### src/rtl/chatter_pkg.sv
// Shared definitions for the contact-bounce generator: FSM encoding,
// LFSR taps/seed and the LFSR step function.
package chatter_pkg;

    typedef enum logic {
        ST_IDLE = 1'b0,
        ST_GAP  = 1'b1
    } state_e;

    // Feedback taps at bits 15, 13, 12 and 10
    localparam logic [15:0] LFSR_TAPS    = 16'hB400;
    localparam logic [15:0] DEFAULT_SEED = 16'hACE1;

    function automatic logic [15:0] lfsr_next(input logic [15:0] cur);
        return {cur[14:0], ^(cur & LFSR_TAPS)};
    endfunction

endpackage

### src/rtl/chatter_lfsr.sv
// 16-bit Fibonacci LFSR that only moves when stepped, so the gap sequence
// is reproducible from reset.
module chatter_lfsr
    import chatter_pkg::*;
#(
    parameter logic [15:0] SEED = DEFAULT_SEED
) (
    input  logic        clk_i,
    input  logic        rst_i,
    input  logic        step_i,
    output logic [15:0] value_o
);

    logic [15:0] lfsr_q;

    // LFSR state register
    always_ff @(posedge clk_i) begin
        if (rst_i) begin
            lfsr_q <= SEED;
        end else if (step_i) begin
            lfsr_q <= lfsr_next(lfsr_q);
        end else begin
            lfsr_q <= lfsr_q;
        end
    end

    assign value_o = lfsr_q;

endmodule

### src/rtl/chatter_gen.sv
// Contact-bounce generator: turns a clean button level into a bouncing one
// with 2*PAIRS+1 toggles separated by pseudo-random gaps.
module chatter_gen
    import chatter_pkg::*;
#(
    parameter int                 PAIRS    = 3,
    parameter int                 MIN_GAP  = 2,
    parameter int                 GAP_W    = 8,
    parameter logic [GAP_W-1:0]   GAP_MASK = 8'h1F,
    parameter logic [15:0]        SEED     = DEFAULT_SEED
) (
    input  logic clk,
    input  logic rst,
    input  logic en,
    input  logic btn_in,
    output logic btn_out,
    output logic busy
);

    localparam int TOG_TOTAL = 2 * PAIRS + 1;
    localparam int TOG_W     = $clog2(TOG_TOTAL + 1);

    state_e             state_q;
    logic               btn_out_q;
    logic               busy_q;
    logic               target_q;
    logic [GAP_W-1:0]   gap_cnt_q;
    logic [TOG_W-1:0]   tog_cnt_q;

    logic [15:0]        lfsr_val;
    logic               lfsr_step;
    logic [GAP_W-1:0]   gap_init;

    chatter_lfsr #(
        .SEED (SEED)
    ) u_lfsr (
        .clk_i   (clk),
        .rst_i   (rst),
        .step_i  (lfsr_step),
        .value_o (lfsr_val)
    );

    assign gap_init = GAP_W'(MIN_GAP) + (lfsr_val[GAP_W-1:0] & GAP_MASK);

    generate
        if (GAP_W < 16) begin : g_lfsr_sink
            logic lfsr_unused;
            assign lfsr_unused = ^lfsr_val[15:GAP_W];
        end
    endgenerate

    // The LFSR steps exactly when the FSM loads a new gap
    always_comb begin
        lfsr_step = 1'b0;
        if (en && (state_q == ST_IDLE) && (btn_in != target_q)) begin
            lfsr_step = 1'b1;
        end else if (en && (state_q == ST_GAP) && (gap_cnt_q <= GAP_W'(1))
                     && (tog_cnt_q != TOG_W'(1))) begin
            lfsr_step = 1'b1;
        end else begin
            lfsr_step = 1'b0;
        end
    end

    // FSM, gap/toggle counters and registered outputs
    always_ff @(posedge clk) begin
        if (rst) begin
            state_q   <= ST_IDLE;
            btn_out_q <= 1'b1;
            busy_q    <= 1'b0;
            target_q  <= 1'b1;
            gap_cnt_q <= '0;
            tog_cnt_q <= '0;
        end else if (!en) begin
            state_q   <= ST_IDLE;
            btn_out_q <= btn_in;
            target_q  <= btn_in;
            busy_q    <= 1'b0;
        end else begin
            case (state_q)
                ST_IDLE: begin
                    if (btn_in != target_q) begin
                        target_q  <= btn_in;
                        gap_cnt_q <= gap_init;
                        tog_cnt_q <= TOG_W'(TOG_TOTAL);
                        busy_q    <= 1'b1;
                        state_q   <= ST_GAP;
                    end else begin
                        state_q   <= ST_IDLE;
                    end
                end
                ST_GAP: begin
                    if (gap_cnt_q > GAP_W'(1)) begin
                        gap_cnt_q <= gap_cnt_q - GAP_W'(1);
                    end else begin
                        btn_out_q <= ~btn_out_q;
                        tog_cnt_q <= tog_cnt_q - TOG_W'(1);
                        if (tog_cnt_q == TOG_W'(1)) begin
                            busy_q  <= 1'b0;
                            state_q <= ST_IDLE;
                        end else begin
                            gap_cnt_q <= gap_init;
                        end
                    end
                end
                default: begin
                    state_q <= ST_IDLE;
                    busy_q  <= 1'b0;
                end
            endcase
        end
    end

    assign btn_out = btn_out_q;
    assign busy    = busy_q;

endmodule

### config.mk
export PLATFORM = asap7
export DESIGN_NAME = chatter_gen
export DESIGN_NICKNAME = d
export VERILOG_FILES = /design/src/rtl/chatter_pkg.sv /design/src/rtl/chatter_lfsr.sv /design/src/rtl/chatter_gen.sv
export SDC_FILE = /design/constraint.sdc
export NUM_CORES = 1
export LEC_CHECK = 0
export ABC_AREA = 1
export ABC_CLOCK_PERIOD_IN_PS = 622
export BUFFER_PORTS_ARGS = -buffer_cell BUFx2_ASAP7_75t_R
export CORE_ASPECT_RATIO = 0.7
export CORE_UTILIZATION = 65
export CORNER = TC
export CTS_BUF_LIST = BUFx8_ASAP7_75t_R BUFx16f_ASAP7_75t_R
export DETAILED_ROUTE_END_ITERATION = 10
export PLACE_DENSITY_LB_ADDON = 0.3
export SLEW_MARGIN = 20
export SYNTH_ARGS = -nofsm -noshare
export SYNTH_HDL_FRONTEND = slang
export SYNTH_SLANG_ARGS = --single-unit
export TNS_END_PERCENT = 5
### constraint.sdc
# times in ps, capacitances in fF
create_clock -name clk -period 622 [get_ports clk]
set_input_delay 31.1 -clock clk [delete_from_list [all_inputs] [get_ports clk]]
set_output_delay 31.1 -clock clk [all_outputs]
set_load 1 [all_outputs]
==> results.sh, run 1 <==
export IMPL_outcome="finished clean"
export IMPL_initialDrtViolationCount=42
export IMPL_max_clock_path_buffers=2
export IMPL_clock_tree_htree_level_count=2
export IMPL_skew_ps=2.12
export IMPL_clock_fmax_mhz=2460
export IMPL_worst_ep_required_time_ps=659
export IMPL_multi_input_comb_area_um2=16.9
export IMPL_worst_endpoint_arrival_ps=443
export IMPL_p_sw_mw=0.0556
export IMPL_totalNegativeSetupSlack_ps=0
export IMPL_timing_final_crit_share_pct=65.2
export IMPL_yosys_cell_count_top_type="INVx1_ASAP7_75t_R"
export IMPL_die_x_um=9.94
export IMPL_postLayoutSetupSlackWorst_ps=216
export IMPL_share_of_total_power_in_sequential_cells_pct=42.5
export IMPL_comb_power_share_pct=28.3
export IMPL_drt_antenna_violating_nets=0
export IMPL_synth_top_cells_by_count="INVx1_ASAP7_75t_R, DFFHQNx1_ASAP7_75t_R, AOI21x1_ASAP7_75t_R"
export IMPL_final_layout_size_suffix_gt1_share_pct=14.0
export IMPL_post_synth_instance_area_um2=28.7
export IMPL_fillerInstances=216
export IMPL_cts_buffers=5
export IMPL_drcViolationCount=0
export IMPL_post_cts_resized_instances=0
export IMPL_number_of_setup_buffers_added_after_cts=0
export IMPL_die_height_um=7.56
export IMPL_finalHoldViolCount=0
export IMPL_power_per_cell_area_nw_per_um2=5540
export IMPL_vias_in_the_first_global_route=1689
export IMPL_max_slew_violations=0
export IMPL_grt_max_degree=30
export IMPL_clock_power_share_pct=29.3
export IMPL_use_m4_pct=2.61
export IMPL_initial_utilization_pct=67.4
export IMPL_max_slew_worst_pin_slew_ps=239
export IMPL_grt_pass1_wl_um=735
export IMPL_max_cap_viol_count=0
export IMPL_clkTransAtPathRegs_ps=14
export IMPL_floorplan_io_pins=6
export IMPL_cts_root_buf="BUFx8_ASAP7_75t_R"
export IMPL_critical_path_max_fanout=18
export IMPL_finish_utilization_pct=71.5
export IMPL_power_leakage_nw=24.4
export IMPL_netlist_area_leader_share_pct=31.5
export IMPL_rsz0062_at_grt="no"
export IMPL_final_setup_viol_count=0
export IMPL_num_nets_final=232
export IMPL_max_transition_margin_pct=25.2
export IMPL_floorplan_rows=20
export IMPL_ys_warn_count=1
export IMPL_finalWorstPathRequiredPeriod_ps=406
export IMPL_synth_area_leaders="DFFHQNx1_ASAP7_75t_R, AOI21x1_ASAP7_75t_R, NAND3x1_ASAP7_75t_R"
export IMPL_ctsHoldBuffers=0
export IMPL_grt_total_usage_pct=7.60
export IMPL_grt_busiest_layer="M2"
export IMPL_startpoint_type="flop"
export IMPL_grt_m3_usage_pct=15.1
export IMPL_place_port_buffers=5
export IMPL_detail_route_vias_per_cell=6.65
export IMPL_ir_worst_vdd_mv=1.87
export IMPL_cellInternalPower_mw=0.113
export IMPL_ys_async_sr_fraction_pct=0
export IMPL_netlist_instances=225
export IMPL_placed_cells_incl_taps=261
export IMPL_totalWireLength_um=421
export IMPL_drtPass1Iterations=3
export IMPL_worstHoldPathType="input pin to flop"
export IMPL_tritoncts="built"
export IMPL_postSynthRegisterBits=31
export IMPL_globalRouteOverflowTotal=0
export IMPL_dieArea_um2=75.1
export IMPL_num_antenna_cells=0
export IMPL_post_dp_hpwl_um=311
export IMPL_areaGrowthSynthToFinish_pct=6.05
export IMPL_dp_worst_setup_slack_ps=228
export IMPL_power_share_switching_pct=33.0
export IMPL_clock_latency_ps=47
export IMPL_post_drt_wl_per_cell_um=1.57
export IMPL_num_vias=1789
export IMPL_cp_end_kind="flop"
export IMPL_gp_congestion=0.519
export IMPL_regArea_um2=9.04
export IMPL_yosysTopAreaCell="DFFHQNx1_ASAP7_75t_R"
export IMPL_average_cell_area_after_synthesis_um2=0.128
export IMPL_grtUsagem2_pct=17.1
export IMPL_synth_lib_cells_used_distinct=23
export IMPL_stdcell_count=269
export IMPL_synth_main_ff_cell="DFFHQNx1_ASAP7_75t_R"
export IMPL_yosysSeqAreaShare_pct=31.5
export IMPL_core_area_um2=42.6
export IMPL_kind_of_critical_path="flop to flop"
export IMPL_clock_sink_count=31
export IMPL_syn_num_nets=229
-- layout make-up --
type / count / area share [%]
multi-input cells: 148 / 55.5
flip-flops and latches: 31 / 29.7
inverters: 34 / 4.94
well taps: 40 / 3.83
clock buffers: 5 / 2.87
repair buffers: 8 / 2.64
clock inverters: 3 / 0.479
-- placed cells by master (no fill, tap or decap), types with 3 or more instances in the layout --
master	n
INVx1_ASAP7_75t_R	35
NAND2x1_ASAP7_75t_R	22
AOI21x1_ASAP7_75t_R	28
BUFx6f_ASAP7_75t_R	3
AO21x1_ASAP7_75t_R	15
OAI21x1_ASAP7_75t_R	23
DFFHQNx1_ASAP7_75t_R	31
XOR2x2_ASAP7_75t_R	7
AND2x2_ASAP7_75t_R	3
NAND3x1_ASAP7_75t_R	19
BUFx8_ASAP7_75t_R	5
BUFx2_ASAP7_75t_R	5
NOR2x1_ASAP7_75t_R	19
-- kinds of logic (layout without fill, tap and decap cells) --
kind of cell,count (synthesis),count (layout),synth area share [%]
buffers and inverters,46,50,9.60
AND/OR/NAND/NOR,71,71,27.8
flip-flops,31,31,31.5
AO/OA/AOI/OAI,68,68,26.0
XOR/XNOR,9,9,5.03
-- per-layer routing --
metal | routed length [um] | up-vias
M7 | 0 | -
M5 | 8 | 0
M2 | 172 | 972
M1 | - | 726
M4 | 30 | 14
M3 | 209 | 77
M6 | 0 | 0
-- power by group through the flow --
stage	sequential [mW]	combinational, mW	clock (mW)
2_1_floorplan	0.0723	0.0453	0
3_3_place_gp	0.0732	0.0453	0
3_5_place_dp	0.0734	0.0474	0
4_1_cts	0.0717	0.0477	0.0499
5_1_grt	0.0719	0.0500	0.0516
6_report	0.0716	0.0477	0.0494
-- critical path, stage by stage, from the launching register on --
cell and delay (ps):
DFFHQNx1_ASAP7_75t_R 97, OAI21x1_ASAP7_75t_R 58, OAI21x1_ASAP7_75t_R 121, INVx2_ASAP7_75t_R 66, OAI21x1_ASAP7_75t_R 32, AOI21x1_ASAP7_75t_R 16
-- registers in the layout, indices dropped and copies added, names as in the netlist --
name            count
u_lfsr.value_o     16
gap_cnt_q           8
tog_cnt_q           3
btn_out             1
busy                1
state_q             1
target_q            1
-- per-stage QoR --
| stage | area (um^2) | hold WS [ps] | power [mW] |
|---|---|---|---|
| 2_1_floorplan | 28.7 | 49.3 | 0.118 |
| 3_3_place_gp | 29.0 | 66.9 | 0.119 |
| 3_5_place_dp | 29.4 | 66.9 | 0.121 |
| 4_1_cts | 30.4 | 25.9 | 0.169 |
| 5_1_grt | 30.4 | 26.3 | 0.174 |
| 6_report | 30.4 | 26.4 | 0.169 |
-- path summary, 6_finish.rpt --
path	startpoint	end	slack (ps)	cells after the start
worst min register to register	busy	busy	68	2
worst max-delay path	state_q	u_lfsr.value_o[2]	216	5
worst min-delay path	en	btn_out	26	2
worst max register to register	state_q	u_lfsr.value_o[2]	216	5
Power figures use the tool's default switching activity.
==> inputs of run 2 (changes only) <==
Settings changed: ABC_AREA 1 to 0, ABC_CLOCK_PERIOD_IN_PS 622 to 382, CORE_UTILIZATION 65 to 61.
Clock period 622 ps to 382 ps, I/O delays scaled along.
==> run 2 against run 1 <==
  * Clock power rose by 95%
  * Core utilization down 0.19 points
  * First-iteration DRC count down 24%
  * Final area fell by 16%
  * Highest routed layer unchanged
==> results.sh, run 2 <==
export IMPL_drt_antenna_violating_nets=0
export IMPL_design_area_um2=25.4
export IMPL_startpoint_type="flop"
export IMPL_synth_comb_area_leader="simple AND/OR/NAND/NOR gates"
export IMPL_netlist_area_leader_share_pct=38.6
export IMPL_grt_total_usage_pct=7.62
export IMPL_setup_reg_to_reg_worst_slack_ps=92
export IMPL_max_clock_path_buffers=2
export IMPL_yosysTopAreaCell="DFFHQNx1_ASAP7_75t_R"
export IMPL_max_cap_viol_count=0
export IMPL_final_layout_size_suffix_gt1_share_pct=26.8
export IMPL_timing_final_crit_share_pct=75.9
export IMPL_clock_tree_htree_level_count=2
export IMPL_worst_endpoint_arrival_ps=332
export IMPL_cpMaxStageDelayCell="DFFHQNx1_ASAP7_75t_R"
export IMPL_synth_area_leaders="DFFHQNx1_ASAP7_75t_R, AND3x1_ASAP7_75t_R, OA211x2_ASAP7_75t_R"
export IMPL_dp_worst_setup_slack_ps=93.8
export IMPL_clkTransAtPathRegs_ps=14
export IMPL_postLayoutSetupSlackWorst_ps=91.9
export IMPL_netlist_instances=185
export IMPL_gp_congestion=0.532
export IMPL_finalWorstPathRequiredPeriod_ps=290
export IMPL_floorplan_rows=18
export IMPL_max_slew_worst_pin_slew_ps=206
export IMPL_worstReg2RegStart="state_q"
export IMPL_ir_worst_vdd_mv=2.77
export IMPL_crit_family="flip-flops"
export IMPL_dieArea_um2=67.6
export IMPL_totalWireLength_um=384
export IMPL_max_transition_margin_pct=35.8
export IMPL_globalRouteOverflowTotal=0
export IMPL_hold_path_cell_count=3
export IMPL_comb_power_share_pct=21.9
export IMPL_die_height_um=7.19
export IMPL_kind_of_critical_path="flop to flop"
export IMPL_synth_top_cells_by_count="DFFHQNx1_ASAP7_75t_R, INVx1_ASAP7_75t_R, AND3x1_ASAP7_75t_R"
export IMPL_vias_in_the_first_global_route=1501
export IMPL_core_area_um2=35.7
export IMPL_dpl_cell_area_um2=24.1
export IMPL_r2r_cells=6
export IMPL_grt_max_degree=35
export IMPL_ys_warn_count=1
export IMPL_floorplan_io_pins=6
export IMPL_synth_lib_cells_used_distinct=31
export IMPL_die_x_um=9.41
export IMPL_commonest_non_fill_non_tap_cell_in_the_layout="DFFHQNx1_ASAP7_75t_R"
export IMPL_cp_end_kind="flop"
export IMPL_synth_compound_gate_area_share_pct=21.8
export IMPL_num_nets_final=193
export IMPL_initialDrtViolationCount=32
export IMPL_tritoncts="built"
export IMPL_outcome="finished clean"
export IMPL_totalNegativeSetupSlack_ps=0
export IMPL_crit_buf_inv=2
export IMPL_placed_cells_incl_taps=217
export IMPL_cts_buffers=5
export IMPL_finalHoldViolCount=0
export IMPL_post_drt_wl_per_cell_um=1.70
export IMPL_synth_adder_area_share_pct=0
export IMPL_drcViolationCount=0
export IMPL_synthXorXnorAreaFrac_pct=4.79
export IMPL_worstHoldPathType="input pin to flop"
export IMPL_initial_utilization_pct=65.6
export IMPL_areaGrowthSynthToFinish_pct=8.59
export IMPL_area_share_of_and_or_nand_nor_cells_after_synthesis_pct=27.1
export IMPL_skew_ps=2.37
export IMPL_timing_hold_ws_ps=11.2
export IMPL_cellInternalPower_mw=0.203
export IMPL_num_vias=1620
export IMPL_grt_pass1_wl_um=660
export IMPL_critical_path_max_fanout=21
export IMPL_largest_reg_flops=16
export IMPL_p_sw_mw=0.0728
export IMPL_post_synth_instance_area_um2=23.4
export IMPL_worst_ep_required_time_ps=424
export IMPL_yosys_cell_count_top_type="DFFHQNx1_ASAP7_75t_R"
export IMPL_max_stage_delay_ps=84
export IMPL_share_of_total_power_in_sequential_cells_pct=43.3
export IMPL_postSynthRegisterBits=31
export IMPL_yosysSeqAreaShare_pct=38.6
export IMPL_num_antenna_cells=0
export IMPL_final_setup_viol_count=0
export IMPL_min_delay_worst_endpoint="tog_cnt_q[1]"
export IMPL_regToRegEndpoint="gap_cnt_q[0]"
export IMPL_cts_root_buf="BUFx8_ASAP7_75t_R"
export IMPL_clock_power_share_pct=34.8
export IMPL_clock_sink_count=31
export IMPL_holdCritStartpoint="rst"
export IMPL_clock_latency_ps=47
export IMPL_final_cell_mix="DFFHQNx1_ASAP7_75t_R, INVx1_ASAP7_75t_R, AND3x1_ASAP7_75t_R"
export IMPL_detail_route_vias_per_cell=7.17
export IMPL_post_dp_hpwl_um=258
export IMPL_max_slew_violations=0
export IMPL_crit_chain="INVx2, NOR2x1, AO32x1, BUFx3, AO221x1, AND2x2"
export IMPL_synth_main_ff_cell="DFFHQNx1_ASAP7_75t_R"
export IMPL_drtPass1Iterations=4
export IMPL_syn_num_nets=189
export IMPL_clock_fmax_mhz=3450
export IMPL_power_share_switching_pct=26.4
export IMPL_post_cts_resized_instances=0
export IMPL_rsz0062_at_grt="no"
export IMPL_place_port_buffers=5
export IMPL_ys_async_sr_fraction_pct=0
export IMPL_power_leakage_nw=21.5
export IMPL_stdcell_count=226
export IMPL_average_cell_area_after_synthesis_um2=0.127
export IMPL_power_per_cell_area_nw_per_um2=10800
[run 2: cell count changes in the layout (fill, tap and decap cells not counted), moves of 3 or more]
cell,change
OR3x1_ASAP7_75t_R,+3
NOR2x1_ASAP7_75t_R,-7
INVx1_ASAP7_75t_R,-13
AND4x1_ASAP7_75t_R,+5
NAND3x1_ASAP7_75t_R,-19
OA211x2_ASAP7_75t_R,+12
XOR2x2_ASAP7_75t_R,-4
NAND2x1_ASAP7_75t_R,-8
AND3x1_ASAP7_75t_R,+16
BUFx6f_ASAP7_75t_R,-3
AND2x2_ASAP7_75t_R,+3
OAI21x1_ASAP7_75t_R,-21
AOI21x1_ASAP7_75t_R,-25
AO32x1_ASAP7_75t_R,+5
[run 2: power by group through the flow]
stage | Sequential, mW | Clock [mW] | Combinational, mW
floorplan | 0.120 | 0 | 0.0564
global placement | 0.122 | 0 | 0.0583
detailed placement | 0.122 | 0 | 0.0592
CTS | 0.119 | 0.0963 | 0.0600
global route | 0.120 | 0.0995 | 0.0630
finish | 0.120 | 0.0961 | 0.0603
[run 2: worst max-delay path by stage]
stage                             end    startpoint  cells after the start  slack, ps
floorplan           u_lfsr.value_o[9]  gap_cnt_q[1]                      6        120
global placement         gap_cnt_q[0]       state_q                      6        100
detailed placement       gap_cnt_q[0]       state_q                      6         94
CTS                      gap_cnt_q[0]       state_q                      6         98
global route             gap_cnt_q[0]       state_q                      6         87
finish                   gap_cnt_q[0]       state_q                      6         92
[run 2: per-layer routing]
| layer | vias up | track usage [%] | routed length, um |
|---|---|---|---|
| M7 | - | 0 | 0 |
| M6 | 0 | 0 | 0 |
| M5 | 0 | 1.59 | 4 |
| M4 | 8 | 2.67 | 37 |
| M3 | 95 | 15.2 | 182 |
| M2 | 867 | 17.5 | 160 |
| M1 | 650 | - | - |
[run 2: through the flow]
step / power [mW] / utilization, %
finish: 0.276 / 71.3
global route: 0.283 / 71.3
CTS: 0.276 / 71.3
detailed placement: 0.181 / 67.5
global placement: 0.180 / 67.5
floorplan: 0.177 / -
[run 2: layout make-up]
| cell class | count | area (um^2) |
|---|---|---|
| multi-input combinational | 122 | 12.6 |
| fill | 173 | 10.2 |
| sequential | 31 | 9.04 |
| clock buffer | 7 | 1.22 |
| tap | 36 | 1.05 |
| inverter | 22 | 0.977 |
| timing repair buffer | 7 | 0.525 |
| clock inverter | 1 | 0.0437 |
[run 2: worst min-delay path, delay by kind of cell]
family                 cells  cell delay (ps)
buffers and inverters      2               38
AOI/OAI and AO/OA          1               12
[run 2: repair_timing]
item                      CTS  global route
hold endpoints to repair    1             0
hold buffers                1             0
setup buffers               0             0
[run 2: cells by family (layout without fill, tap and decap cells)]
logic type                after synthesis  after routing
xor gates and xnor gates                7              7
and+or+nand+nor                        69             69
DFF                                    31             31
AOI/OAI and AO/OA                      46             46
buffers and inverters                  32             37
==> inputs of run 3 (changes only) <==
Settings changed: ABC_CLOCK_PERIOD_IN_PS 382 to 280.
Clock period 382 ps to 280 ps, I/O delays scaled along.
==> run 3 against run 2 <==
  * Hold slack got worse by 4.3 ps
  * Register-to-register slack got worse by 75 ps
  * First-iteration DRC count rose by 3.1%
  * Largest cell class unchanged
  * Highest routed layer unchanged
==> results.sh, run 3 (same netlist as run 2, synthesis figures left out) <==
export IMPL_power_per_cell_area_nw_per_um2=14600
export IMPL_crit_buf_inv=0
export IMPL_grt_total_usage_pct=7.56
export IMPL_crit_chain="AND4x2, AND3x2, AOI22x1, NAND2x1, OA211x2"
export IMPL_kind_of_critical_path="flop to flop"
export IMPL_clock_tree_htree_level_count=2
export IMPL_worstReg2RegStart="gap_cnt_q[2]"
export IMPL_post_dp_hpwl_um=267
export IMPL_rsz0062_at_grt="no"
export IMPL_max_stage_delay_ps=62
export IMPL_routed_wire_length_on_m3_um=181
export IMPL_commonest_non_fill_non_tap_cell_in_the_layout="DFFHQNx1_ASAP7_75t_R"
export IMPL_post_cts_resized_instances=0
export IMPL_tritoncts="built"
export IMPL_timing_final_crit_share_pct=93.8
export IMPL_finalWorstPathRequiredPeriod_ps=263
export IMPL_totalNegativeSetupSlack_ps=0
export IMPL_worstHoldPathType="input pin to flop"
export IMPL_final_setup_viol_count=0
export IMPL_cpMaxStageDelayCell="DFFHQNx1_ASAP7_75t_R"
export IMPL_max_transition_margin_pct=71.6
export IMPL_worst_endpoint_arrival_ps=297
export IMPL_final_layout_size_suffix_gt1_share_pct=29.4
export IMPL_regArea_um2=9.04
export IMPL_post_drt_wl_per_cell_um=1.64
export IMPL_outcome="finished clean"
export IMPL_clock_latency_ps=46
export IMPL_die_height_um=7.19
export IMPL_max_slew_worst_pin_slew_ps=90.9
export IMPL_drtPass1Iterations=4
export IMPL_setup_reg_to_reg_worst_slack_ps=17
export IMPL_clock_fmax_mhz=3810
export IMPL_max_clock_path_buffers=2
export IMPL_die_x_um=9.41
export IMPL_r2r_cells=5
export IMPL_startpoint_type="flop"
export IMPL_cts_buffers=5
export IMPL_initial_utilization_pct=65.6
export IMPL_m4_wirelength_um=43
export IMPL_startpoint="gap_cnt_q[2]"
export IMPL_max_cap_viol_count=0
export IMPL_power_leakage_nw=22.5
export IMPL_clock_sink_count=31
export IMPL_ir_worst_vdd_mv=4.05
export IMPL_drcViolationCount=0
export IMPL_core_area_um2=35.7
export IMPL_max_slew_violations=0
export IMPL_cts_root_buf="BUFx8_ASAP7_75t_R"
export IMPL_globalRouteOverflowTotal=0
export IMPL_totalWireLength_um=383
export IMPL_initialDrtViolationCount=33
export IMPL_cp_depth=5
export IMPL_crit_family="simple AND/OR/NAND/NOR gates"
export IMPL_number_of_setup_buffers_added_after_cts=0
export IMPL_vias_in_the_first_global_route=1546
export IMPL_detail_route_vias_per_cell=7.14
export IMPL_final_cell_mix="DFFHQNx1_ASAP7_75t_R, INVx1_ASAP7_75t_R, AND3x1_ASAP7_75t_R"
export IMPL_multi_input_comb_area_um2=12.6
export IMPL_floorplan_rows=18
export IMPL_dieArea_um2=67.6
export IMPL_fillerInstances=175
export IMPL_dr_max_layer_used="M5"
export IMPL_areaGrowthSynthToFinish_pct=11.2
export IMPL_place_port_buffers=5
export IMPL_finalHoldViolCount=0
export IMPL_num_antenna_cells=0
export IMPL_grt_max_degree=26
export IMPL_num_nets_final=200
export IMPL_clkTransAtPathRegs_ps=14
export IMPL_cp_end_kind="flop"
export IMPL_grt_pass1_wl_um=661
export IMPL_drt_antenna_violating_nets=0
export IMPL_regToRegEndpoint="u_lfsr.value_o[4]"
export IMPL_num_vias=1664
export IMPL_critical_path_max_fanout=12
export IMPL_report_power_total_mw=0.380
export IMPL_setup_worst_path_end="u_lfsr.value_o[4]"
export IMPL_worst_ep_required_time_ps=315
export IMPL_floorplan_io_pins=6
export IMPL_skew_ps=2.06
export IMPL_largest_reg_flops=16
export IMPL_wl_m2_um=152
export IMPL_gp_congestion=0.543
run 3: cell types whose count changed in the layout (fill, tap and decap cells not counted):
cell / before / now
BUFx3_ASAP7_75t_R: 1 / 8
run 3: stage by stage:
| stage | worst slack [ps] | area, um^2 | utilization (%) | cells | hold WS [ps] |
|---|---|---|---|---|---|
| floorplan | 17.7 | 23.4 | - | 185 | 35.4 |
| global placement | 24.4 | 24.7 | 69.2 | 224 | 42.0 |
| detailed placement | 16.5 | 24.7 | 69.2 | 224 | 41.9 |
| CTS | 18.7 | 26.1 | 73.0 | 233 | 6.91 |
| global route | 10.3 | 26.1 | 73.0 | 233 | 6.79 |
| finish | 17.4 | 26.1 | 73.0 | 233 | 6.97 |
run 3: worst min-delay path: stages:
cell and delay [ps]:
BUFx2_ASAP7_75t_R 13, BUFx2_ASAP7_75t_R 25, AOI211x1_ASAP7_75t_R 13
run 3: layer usage:
layer,track usage [%],vias up
M5,2.25,0
M6,0,0
M4,2.91,9
M2,17.4,858
M1,-,664
M7,0,-
M3,14.4,133
run 3: worst min path at each step:
stage / start / slack, ps / cells past startpoint / endpoint
CTS: rst / 7 / 3 / tog_cnt_q[1]
global placement: rst / 42 / 2 / tog_cnt_q[1]
global route: rst / 7 / 3 / tog_cnt_q[1]
floorplan: rst / 35 / 2 / tog_cnt_q[1]
finish: rst / 7 / 3 / tog_cnt_q[1]
detailed placement: rst / 42 / 2 / tog_cnt_q[1]
run 3: where the power goes:
part / switching [mW] / internal (mW)
combinational: 0.0422 / 0.0449
clock: 0.0460 / 0.0850
sequential: 0.0115 / 0.150
run 3: cell type report:
class                   instances  area share, %
flip-flops and latches         31           34.7
well taps                      36           4.03
clock buffers                   7           4.70
clock inverters                 1          0.168
inverters                      22           3.75
multi-input cells             122           48.3
repair buffers                 14           4.36
run 3: timing repair:
action                     4_1_cts  5_1_grt
setup endpoints to repair        0        0
hold buffers                     1        0
hold endpoints to repair         1        0
